`src/rtl/fetch_queue_unit.sv`:
```
// fetch_queue_unit: PC generator plus a DEPTH-entry circular prefetch queue
// feeding decode. Instruction memory is read combinationally at the current PC
// and the word is pushed the same cycle. A taken redirect flushes the queue and
// reloads the PC.
// Optional build macro: FETCH_ALIGN_CHK_EN -- force redirect targets onto a word
// boundary and tag the first entry fetched after a misaligned redirect with adel.
module fetch_queue_unit #(
    parameter logic [31:0] RESET_PC = 32'h0000_3000,
    parameter int          DEPTH    = 4
) (
    input  logic                       clk,
    input  logic                       reset,
    input  logic                       fetch_en,
    output logic [31:0]                imem_addr,
    output logic                       imem_en,
    input  logic [31:0]                imem_rdata,
    input  logic                       redirect_valid,
    input  logic [31:0]                redirect_target,
    output logic                       out_valid,
    input  logic                       out_ready,
    output logic [31:0]                out_instr,
    output logic [31:0]                out_pc,
    output logic [31:0]                out_pc8,
    output logic                       out_adel,
    output logic [$clog2(DEPTH):0]     count
);

    localparam int PW = $clog2(DEPTH);
    localparam int CW = PW + 1;
    localparam logic [CW-1:0] FULL = CW'(DEPTH);

    // Next-PC helpers: sequential advance wraps at 32 bits.
    function automatic logic [31:0] pc_plus(input logic [31:0] base, input logic [31:0] inc);
        return base + inc;
    endfunction

    // PC value a redirect loads; word-aligned when the alignment check is built in.
    function automatic logic [31:0] redirect_pc(input logic [31:0] target);
`ifdef FETCH_ALIGN_CHK_EN
        return target & ~32'h3;
`else
        return target;
`endif
    endfunction

    logic [31:0]   pc = RESET_PC;
    logic [PW-1:0] rd_ptr;
    logic [PW-1:0] wr_ptr;
    logic [CW-1:0] cnt;
    logic          pop;
    logic          push;

    // Queue storage holds data only; it is never reset because cnt gates validity.
    logic [31:0]   mem_pc    [DEPTH];
    logic [31:0]   mem_instr [DEPTH];
`ifdef FETCH_ALIGN_CHK_EN
    logic          mem_adel  [DEPTH];
    logic          adel_pending;
`endif

    assign out_valid = (cnt != '0);
    assign pop       = out_valid && out_ready;
    // A pop frees a slot in the same cycle, so a full queue can still stream.
    assign push      = fetch_en && !redirect_valid && ((cnt < FULL) || pop);

    assign imem_en   = push;
    assign imem_addr = pc;
    assign count     = cnt;

    assign out_pc    = mem_pc[rd_ptr];
    assign out_instr = mem_instr[rd_ptr];
    assign out_pc8   = pc_plus(mem_pc[rd_ptr], 32'd8);
`ifdef FETCH_ALIGN_CHK_EN
    assign out_adel  = mem_adel[rd_ptr];
`else
    assign out_adel  = 1'b0;
`endif

    // Control state: PC, pointers, occupancy; reset beats redirect beats fetch.
    always_ff @(posedge clk) begin
        if (reset) begin
            pc     <= RESET_PC;
            rd_ptr <= '0;
            wr_ptr <= '0;
            cnt    <= '0;
`ifdef FETCH_ALIGN_CHK_EN
            adel_pending <= 1'b0;
`endif
        end else if (redirect_valid) begin
            // Any pop this cycle has already handed its head to decode; flush now.
            pc     <= redirect_pc(redirect_target);
            rd_ptr <= '0;
            wr_ptr <= '0;
            cnt    <= '0;
`ifdef FETCH_ALIGN_CHK_EN
            adel_pending <= |redirect_target[1:0];
`endif
        end else begin
            if (push) begin
                pc     <= pc_plus(pc, 32'd4);
                wr_ptr <= wr_ptr + PW'(1);
`ifdef FETCH_ALIGN_CHK_EN
                adel_pending <= 1'b0;
`endif
            end
            if (pop) begin
                rd_ptr <= rd_ptr + PW'(1);
            end
            case ({push, pop})
                2'b10:   cnt <= cnt + CW'(1);
                2'b01:   cnt <= cnt - CW'(1);
                default: cnt <= cnt;
            endcase
        end
    end

    // Queue write port: capture the fetched word with its PC at the tail.
    always_ff @(posedge clk) begin
        if (push) begin
            mem_pc[wr_ptr]    <= pc;
            mem_instr[wr_ptr] <= imem_rdata;
`ifdef FETCH_ALIGN_CHK_EN
            mem_adel[wr_ptr]  <= adel_pending;
`endif
        end
    end

endmodule
```
`config.mk`:
```
export PLATFORM = ihp-sg13g2
export DESIGN_NAME = fetch_queue_unit
export DESIGN_NICKNAME = d
export VERILOG_FILES = /design/src/rtl/fetch_queue_unit.sv
export SDC_FILE = /design/constraint.sdc
export NUM_CORES = 1
export LEC_CHECK = 0
export ABC_AREA = 0
export BUFFER_PORTS_ARGS = -buffer_cell sg13g2_buf_2
export CAP_MARGIN = 5
export CORE_ASPECT_RATIO = 0.8
export CORE_MARGIN = 18
export CORE_UTILIZATION = 50
export CTS_CLUSTER_SIZE = 6
export DETAILED_ROUTE_END_ITERATION = 8
export PLACE_DENSITY = 0.73
export SYNTH_ARGS = -nofsm -noshare
export SYNTH_HDL_FRONTEND = slang
export SYNTH_SLANG_ARGS = --single-unit
```
`constraint.sdc`:
```
create_clock -name clk -period 5.4 [get_ports clk]
set_clock_uncertainty 0.2 [all_clocks]
set_input_delay 0.81 -clock clk [delete_from_list [all_inputs] [get_ports clk]]
set_output_delay 0.81 -clock clk [all_outputs]
set_load 0.02 [all_outputs]
```
# Yosys cells after proc, flatten, opt, wreduce, memory -nomap -nowiden
# Memory sizes are Yosys's and may differ from the RTL's. A register that Yosys moved wholly into a read port is not among the register bits.
# Index checks and enable logic that the tools add are counted.
[word_totals]
rom_bits = 0
word_cells = 33
inputBits = 69
mem_bits_rw = 256
latchBits = 0
register_bits = 39
mem_count = 2
out_inout_bits = 134
[mem_list]
columns = ["name", "depth", "word_bits", "rd", "rd_clocked_by_memory_dff", "wr", "line_no", "source"]
rows = [
  ["mem_instr", 4, 32, 1, 1, 1, "55", "logic [31:0] mem_instr [DEPTH];"],
  ["mem_pc", 4, 32, 1, 1, 1, "54", "logic [31:0] mem_pc [DEPTH];"],
]
[classes]
n_addsub = 6
n_reduce_logical = 9
n_mul = 0
n_shift = 0
bitwise_logic = 0
n_div = 0
magnitude_cmp = 1
muxes = 9
n_eq_ne = 2
[op_table]
columns = ["operator", "n"]
rows = [
  ["two-way mux 32 bit", 2],
  ["adder 32 x 3 -> 32 bit, second input constant", 1],
  ["adder 32 x 4 -> 32 bit, second input constant", 1],
  ["two-way mux 2 bit", 4],
  ["case mux 3 bit (2 select lines)", 1],
  ["adder 2 x 1 -> 2 bit, second input constant", 2],
  ["nonzero test 2 bit", 2],
  ["adder 3 x 1 -> 3 bit, second input constant", 1],
  ["logical AND 1 bit", 3],
  ["less-than comparator 3 bit, second input constant", 1],
  ["nonzero test 3 bit", 1],
  ["subtractor 3 x 1 -> 3 bit, second input constant", 1],
  ["== test 2 x 1 -> 1 bit, second input constant", 1],
  ["== test 2 bit, second input constant", 1],
  ["two-way mux 1 bit", 2],
  ["OR reduction 2 bit", 1],
  ["logical NOT 1 bit", 1],
  ["logical OR 1 bit", 1],
]

# Logic depth before layout (Yosys ltp)
# Gate-level depths: netlist of run 1.
[depth]
ltp_word = 6
depth_mapped = 11
mapped_depth_nobuf = 6

# Worst setup path before layout of run 1
# Ideal clock, no wire load.
[synth_path]
path_kind = "register -> output"
start = "register with a tool-made name"
end = "output out_pc8[24]"
path_buffers = 2
t_required_ns = 4.390
setup_slack_ns = 2.874
stages_incl_launch_ff = 8
arrival_time_ns = 1.516
cell_sequence = "dfrbpq_1 > buf_16 > mux4_1 > nand4_1 > nor4_2 > buf_8 > nand3_1 > xnor2_1"
[synth_lines]
columns = ["item", "line_no", "source"]
rows = [
  ["end: declaration", "23", "output logic [31:0] out_pc8,"],
]

==> results.toml, run 1 <==
[yosys]
muxShareOfSynthArea_pct = 26.0
synth_cell_types = 35
synth_xor_area_share_pct = 1.92
syn_area_mm2 = 0.0258
syn_inst = 1066
avgSynthCellArea_um2 = 24.2
synthSimpleGateAreaFrac_pct = 7.16
synth-compound-area-share_pct = 4.15
ys_ff_latch = 297
synth_comb_area_leader = "multiplexers"
synth.yosys.seq_area_share_pct = 56.5
yosysWarningCount = 1

[sta]
drv_fanout = 0
period_share_pct = 75.2
rsz0062_at_grt = "false"
slew_headroom_pct = 72.0
hold_viol = 0
worst-slew-pin-transition_ns = 0.701
fmax_mhz = 246
slew_violations = 0
setup_viol = 0
setup_tns_ns = 0
min_period_ns = 4.06

[clock_tree]
hold_buffers = 0
cts.path.max_buffers = 3
cts.clk_slew.worst_paths_ns = 0.02
cts_made_buffers = 59
cts_setup_buffers = 0
htreeDepth = 3
clockRootBuffer = "buf_8"
cts_resized = 0
cts_tree = "done"
clk-insertion-delay-late_ns = 0.33
cts.sinks = 297

[detailed_routing]
drt_iter0_drc = 452
wl_per_cell_um = 30.8
wl_metal4_um = 431
wl_metal2_mm = 25.2
dr.pass1.iters = 4
routed_wl_mm = 50.2
drc = 0
vias_per_cell = 5.81
via_count = 9471
antenna_left = 0
top_layer = "Metal4"
wl_metal3_mm = 24.5

[setup_path]
end_kind = "primary output"
worstPathRequired_ns = 4.39
start_kind = "flip-flop"
critPathKind = "reg2out"
cp_slowest_cell = "buf_1"
critPathMostFrequentCell = "buf_1"
cp_max_fo = 8
cp.arrival_ns = 3.05
worstPathCellList = "buf_1 > buf_1 > mux4_1 > nand3_1 > nor4_2 > buf_1 > buf_1 > nand4_1 > xnor2_1 > buf_2"
max_stage_delay_ns = 0.39

[layout]
final_nets = 1695
drive_above_1_share_pct = 16.6
multi_input_area_mm2 = 0.0101
utilization_pct = 63.6
diodes = 0
n_fill_cell = 2341
ff_latch_area_mm2 = 0.0145
area_growth_pct = 25.4

[power_and_ir_drop]
vdd_drop_max_uv = 7360
powerDensity_mw_per_mm2 = 189
p_leak_nw = 1390

[floorplanning]
boundaryPins = 203
tap_cells = 0
die_w_um = 290
start_util_pct = 50.7
core_mm2 = 0.0508
placementRows = 53
die_y_um = 239
fp.dieArea_mm2 = 0.0693

[grt]
grt_max_degree = 9
grt_pass1_wl_mm = 76.5
grt-ovfl-total = 0
grt_usage_pct = 9.35
grt_pass1_vias = 10400
antenna_found_initial = 0

[job]
maxCapViolations = 0

[status]
status = "completed"

[placement]
gp_congestion = 0.567
place_hpwl_mm = 38.6
numPortBuffers = 201

[min_path]
min_path_type = "reg2reg"
where the power goes:
part / total (mW) / internal, mW / switching (mW)
registers: 3.29 / 3.21 / 0.0747
clock network: 2.36 / 1.63 / 0.727
logic: 0.477 / 0.236 / 0.241
kinds of logic (layout without fill, tap and decap cells):
logic type,Yosys count,in the layout
buffers and inverters,123,392
other,2,298
XOR/XNOR,34,34
flip-flops,297,297
multiplexers,299,299
AND/OR/NAND/NOR,204,204
AO/OA/AOI/OAI,107,107
synth_stat cells:
library cell  count  area, um^2
tielo             1        7.26
nand2b_1         14         127
inv_2             1        7.26
dfrbpq_1        297       14500
xnor2_1          24         348
buf_4             4        58.1
mux2_1          235        4260
nor2b_1           6        54.4
and2_1            7        63.5
o21ai_1          41         372
buf_16            3         136
and3_1            6        76.2
tiehi             1        7.26
mux4_1           64        2440
nand4_1          19         207
inv_1            17        92.5
nor4_1            5        54.4
buf_2            16         145
nand3b_1          3        38.1
nor2_1           37         269
or2_1             1        9.07
nand3_1          22         200
nor2_2            1        10.9
and4_1           10         145
xor2_1           10         145
nor3_1           16         145
nor4_2            1        21.8
a22oi_1          18         195
a221oi_1          8         116
buf_1            79         573
a21o_1            6        76.2
buf_8             3        70.8
a21oi_1          34         308
nand2_1          53         385
or3_1             3        38.1
flip-flops by register name (all words and copies together), names as in the netlist, named ones only:
signal,flops
mem_instr,128
mem_pc,128
imem_addr,32
count,3
rd_ptr,2
wr_ptr,2
metrics by stage:
stage | instance area (um^2) | hold WS (ns) | instances | total power [mW] | setup WS, ns
floorplan | 27900 | 0.0623 | 1362 | 3.60 | 2.87
global placement | 29500 | 0.0720 | 1565 | 3.78 | 1.76
detailed placement | 29500 | 0.0765 | 1565 | 3.78 | 1.67
CTS | 32300 | 0.0826 | 1631 | 6.14 | 1.31
global route | 32300 | 0.0974 | 1631 | 6.27 | 1.09
finish | 32300 | 0.0789 | 1631 | 6.12 | 1.34
worst paths after layout:
check	from	endpoint	slack (ns)	cells after the start
min reg2reg	mem_pc[2][12]	mem_pc[2][12]	0.08	2
max reg2reg	count[2]	mem_instr[1][31]	2.84	9
min	mem_pc[2][12]	mem_pc[2][12]	0.08	2
max	flip-flop	out_pc8[28]	1.34	10
critical path: cells and delay by family, from the launching register on:
kind                   cells  cell delay [ns]
XOR/XNOR                   1             0.12
buffers and inverters      5             1.29
flip-flops                 1             0.25
multiplexers               1             0.33
AND/OR/NAND/NOR            3             0.74
routing by layer:
layer | GRT usage [%] | vias up
Metal5 | 0 | -
Metal4 | 0 | 0
Metal3 | 16.5 | 104
Metal2 | 21.4 | 4375
Metal1 | - | 4992
area by class of cell:
cell class                 count  area share (%)
clock buffer                  66            8.60
inverter                      18           0.309
timing repair buffer         308            8.05
tie                          298            6.70
multi-input combinational    644            31.3
sequential                   297            45.1
cells in the final DEF, fill, tap and decap left out, types with 8 or more instances in the layout:
cell type / count
nand2_1: 53
o21ai_1: 41
nor3_1: 16
buf_16: 56
inv_1: 17
a22oi_1: 18
xor2_1: 10
xnor2_1: 24
buf_2: 201
a221oi_1: 8
nand2b_1: 14
mux2_1: 235
buf_1: 107
mux4_1: 64
tiehi: 297
dfrbpq_1: 297
nor2_1: 37
a21oi_1: 34
nand3_1: 22
nand4_1: 19
and4_1: 10
buf_8: 10
Power figures use the tool's default switching activity.
==> run 2: changes to the inputs <==
- clock period: 5.4 -> 4.25 ns (I/O delays scaled with it)
==> run 2 against run 1 <==
Effect of this change: critical path depth unchanged; largest power group unchanged; via count increased by 1.1%; first-iteration DRC count decreased by 2.7%; global-route usage about the same; highest routed layer is now Metal5; register-to-register slack got worse by 0.97 ns; cell count decreased by 0.12%; flip-flop and latch count unchanged.
==> results.toml, run 2 (synthesis gave the netlist of run 1 again) <==
[status]
status = "completed"

[floorplanning]
tap_cells = 0
placementRows = 53
die_y_um = 239
boundaryPins = 203
die_w_um = 290
start_util_pct = 50.7
core_mm2 = 0.0508
fp.dieArea_mm2 = 0.0693

[sta]
rsz0062_at_grt = "false"
slew_headroom_pct = 78.5
setup_viol = 0
finalHoldWorstSlack_ns = 0.0859
drv_fanout = 0
fmax_mhz = 272
hold_viol = 0
period_share_pct = 86.6
worst-slew-pin-transition_ns = 0.540
min_period_ns = 3.68
slew_violations = 0
setup_tns_ns = 0

[setup_path]
r2r-end = "mem_pc[1][11]"
cp_slowest_cell = "buf_1"
critPathKind = "reg2out"
critPathMostFrequentCell = "buf_2"
timing.rr.start = "count[2]"
reg2reg_depth = 8
max_stage_delay_ns = 0.39
cp_max_fo = 8
regToRegSetupSlack_ns = 1.87
worstPathRequired_ns = 3.41
end_kind = "primary output"
worstPathCellList = "buf_1 > buf_2 > buf_2 > buf_1 > mux4_1 > nand4_1 > nor2_2 > nand4_1 > xnor2_1 > buf_2"
cp.arrival_ns = 2.84
start_kind = "flip-flop"

[power_and_ir_drop]
p_leak_nw = 1390
powerDensity_mw_per_mm2 = 240
switching_share_pct = 16.9
switchingPower_mw = 1.32
power_frac_seq_pct = 53.8
vdd_drop_max_uv = 3550
clockPowerShare_pct = 38.5
p_int_mw = 6.45
p_comb_share_pct = 7.8

[detailed_routing]
via_count = 9572
antenna_left = 0
wl_per_cell_um = 30.8
routed_wl_mm = 50.2
dr.pass1.iters = 4
vias_per_cell = 5.88
drt_iter0_drc = 440
drc = 0

[min_path]
min_path_type = "reg2reg"
hold_path_depth = 2
min_to = "mem_pc[3][10]"
min_from = "mem_pc[3][10]"

[grt]
grt_max_degree = 9
grt-ovfl-total = 0
antenna_found_initial = 0
grt_pass1_wl_mm = 76.4
grt_usage_pct = 9.32
grt_pass1_vias = 10300

[clock_tree]
cts.path.max_buffers = 3
clockRootBuffer = "buf_8"
cts_setup_buffers = 0
cts_made_buffers = 59
cts_resized = 0
clk-insertion-delay-late_ns = 0.33
cts_tree = "done"
cts.sinks = 297
hold_buffers = 0
htreeDepth = 3
cts.clk_slew.worst_paths_ns = 0.02

[placement]
place_hpwl_mm = 38.6
gp_congestion = 0.569
dpl-instance-area_mm2 = 0.0295
dpl.cell_count = 1563
numPortBuffers = 201

[layout]
diodes = 0
final_area_mm2 = 0.0323
final_nets = 1693
fin_cells = 1629
layout_common_cells = "dfrbpq_1, tiehi, mux2_1, buf_2, buf_1"
drive_above_1_share_pct = 16.9
area_growth_pct = 25.4

[job]
maxCapViolations = 0
-- run 2: routing by layer --
metal	GRT usage [%]	wire length, um	vias to the layer above
Metal1	-	-	5007
Metal2	21.7	25700	4426
Metal3	16.0	23800	128
Metal4	0.143	565	11
Metal5	0.0492	125	-
-- run 2: how the worst max path moves through the flow --
stage                    from     endpoint  slack [ns]  depth (start not counted)
floorplan           flip-flop  out_pc8[24]        1.90                          7
CTS                 flip-flop  out_pc8[28]        0.54                         10
global placement    flip-flop  out_pc8[28]        0.99                         10
global route        flip-flop  out_pc8[31]        0.35                         10
detailed placement  flip-flop  out_pc8[28]        0.89                         10
finish              flip-flop  out_pc8[28]        0.57                         10
-- run 2: area by class of cell --
class	count	area [um^2]
Multi-Input combinational cell	644	10100
Timing Repair Buffer	306	2590
Fill cell	2343	18500
Tie cell	298	2160
Inverter	18	99.8
Clock buffer	66	2780
Sequential cell	297	14500
-- run 2: through the flow --
stage	setup WS (ns)	power, mW	util, %
after floorplan	1.90	4.57	-
after global placement	0.990	4.79	58.1
after detailed placement	0.893	4.80	58.1
after CTS	0.542	7.79	63.6
after global routing	0.346	7.96	63.6
final	0.568	7.76	63.6
-- run 2: worst max-delay path: cells and delay by family, from the launching register on --
family	cells	cell delay [ns]
flops	1	0.25
simple gates	3	0.42
xor+xnor	1	0.12
mux	1	0.32
buf+inv	5	1.40
-- run 2: power by group through the flow --
stage,logic (mW),registers (mW),clock network [mW]
after floorplan,0.402,4.17,0
after global placement,0.593,4.20,0
after detailed placement,0.602,4.20,0
after CTS,0.607,4.17,3.01
after global routing,0.653,4.19,3.12
final,0.603,4.17,2.99
==> run 3: changes to the inputs <==
--- a/constraint.sdc
+++ b/constraint.sdc
@@ -4,2 +4,2 @@
 set_output_delay 0.6375 -clock clk [all_outputs]
-set_load 0.02 [all_outputs]
+set_load 0.005 [all_outputs]
==> run 3 against run 2 <==
Effect of this change: flip-flop and latch count is the same; routed wire length grew 0.56%; global-route usage grew 0.089 points; power shrank 1.1%; final area is essentially flat; die area is the same; via count shrank 0.44%; critical path type unchanged.
==> results.toml, run 3 (synthesis gave the netlist of run 1 again) <==
[power_and_ir_drop]
switchingPower_mw = 1.23
clockPowerShare_pct = 38.8
vdd_drop_max_uv = 4200
switching_share_pct = 16.1
p_leak_nw = 1400
p_int_mw = 6.45
p_comb_share_pct = 6.9
power_frac_seq_pct = 54.3
powerDensity_mw_per_mm2 = 238

[floorplanning]
tap_cells = 0
die_w_um = 290
placementRows = 53
die_y_um = 239
core_mm2 = 0.0508
fp.dieArea_mm2 = 0.0693
start_util_pct = 50.7
boundaryPins = 203

[clock_tree]
hold_buffers = 0
htreeDepth = 3
cts_tree = "done"
cts.clk_slew.worst_paths_ns = 0.02
cts_made_buffers = 59
cts.sinks = 297
cts.path.max_buffers = 3
clk-insertion-delay-late_ns = 0.33
cts_setup_buffers = 0
clockRootBuffer = "buf_8"
cts_resized = 0

[grt]
grt-ovfl-total = 0
grt_max_degree = 9
grt_pass1_wl_mm = 76.6
antenna_found_initial = 0
grt_usage_pct = 9.41
grt_pass1_vias = 10400

[sta]
min_period_ns = 3.63
drv_fanout = 0
setup_tns_ns = 0
finalHoldWorstSlack_ns = 0.0834
setup_viol = 0
fmax_mhz = 275
worst-slew-pin-transition_ns = 0.559
slew_violations = 0
hold_viol = 0
period_share_pct = 85.5
slew_headroom_pct = 77.7
rsz0062_at_grt = "false"

[placement]
gp_congestion = 0.564
place_hpwl_mm = 39.0
dpl-instance-area_mm2 = 0.0295
numPortBuffers = 201

[detailed_routing]
vias_per_cell = 5.84
wl_per_cell_um = 30.9
dr.pass1.iters = 5
antenna_left = 0
routed_wl_mm = 50.4
drc = 0
via_count = 9530
drt_iter0_drc = 461

[layout]
area_growth_pct = 25.4
layout_common_cells = "dfrbpq_1, tiehi, mux2_1, buf_2, buf_1"
final_nets = 1695
final_area_mm2 = 0.0323
drive_above_1_share_pct = 16.7
utilization_pct = 63.6
diodes = 0

[status]
status = "completed"

[setup_path]
cp.arrival_ns = 2.80
critPathKind = "reg2out"
start_kind = "flip-flop"
cp_max_fo = 8
worstPathRequired_ns = 3.41
end_kind = "primary output"

[job]
maxCapViolations = 0

[min_path]
min_path_type = "reg2reg"
## run 3: layout make-up
type | instances | area, um^2
timing repair buffer | 308 | 2610
clock buffer | 66 | 2780
tie | 298 | 2160
multi-input combinational | 644 | 10100
inverter | 18 | 99.8
fill | 2304 | 18500
sequential | 297 | 14500
## run 3: metal layers
layer | vias up | GRT usage [%] | wire (um)
Metal1 | 5003 | - | -
Metal4 | 2 | 0.0497 | 641
Metal5 | - | 0.0541 | 75
Metal2 | 4398 | 22.0 | 26100
Metal3 | 127 | 16.1 | 23600
## run 3: path summary, 6_finish.rpt
| path | startpoint | endpoint | slack (ns) | depth (start not counted) |
|---|---|---|---|---|
| hold reg to reg | mem_pc[2][12] | mem_pc[2][12] | 0.08 | 2 |
| setup / recovery | flip-flop | out_pc8[29] | 0.62 | 9 |
| hold / removal | mem_pc[2][12] | mem_pc[2][12] | 0.08 | 2 |
| setup reg to reg | count[2] | mem_instr[3][20] | 1.82 | 8 |
## run 3: stage by stage
step | setup slack (ns) | cells | power, mW
5_1_grt | 0.419 | 1631 | 7.88
3_3_place_gp | 1.06 | 1565 | 4.71
2_1_floorplan | 2.04 | 1362 | 4.49
4_1_cts | 0.582 | 1631 | 7.71
6_report | 0.616 | 1631 | 7.68
3_5_place_dp | 0.928 | 1565 | 4.73
## run 3: power groups by stage
stage / clock network, mW / logic (mW) / registers, mW
final: 2.98 / 0.527 / 4.17
after global routing: 3.11 / 0.577 / 4.19
after CTS: 3.01 / 0.529 / 4.17
after detailed placement: 0 / 0.524 / 4.20
after global placement: 0 / 0.515 / 4.20
after floorplan: 0 / 0.334 / 4.16
## run 3: critical path, stage by stage (launching register included)
cell      delay (ns)
dfrbpq_1        0.30
buf_1           0.38
buf_1           0.37
buf_1           0.41
mux4_1          0.31
nand4_1         0.15
nor2_2          0.15
nand4_1         0.15
xnor2_1         0.14
buf_2           0.10
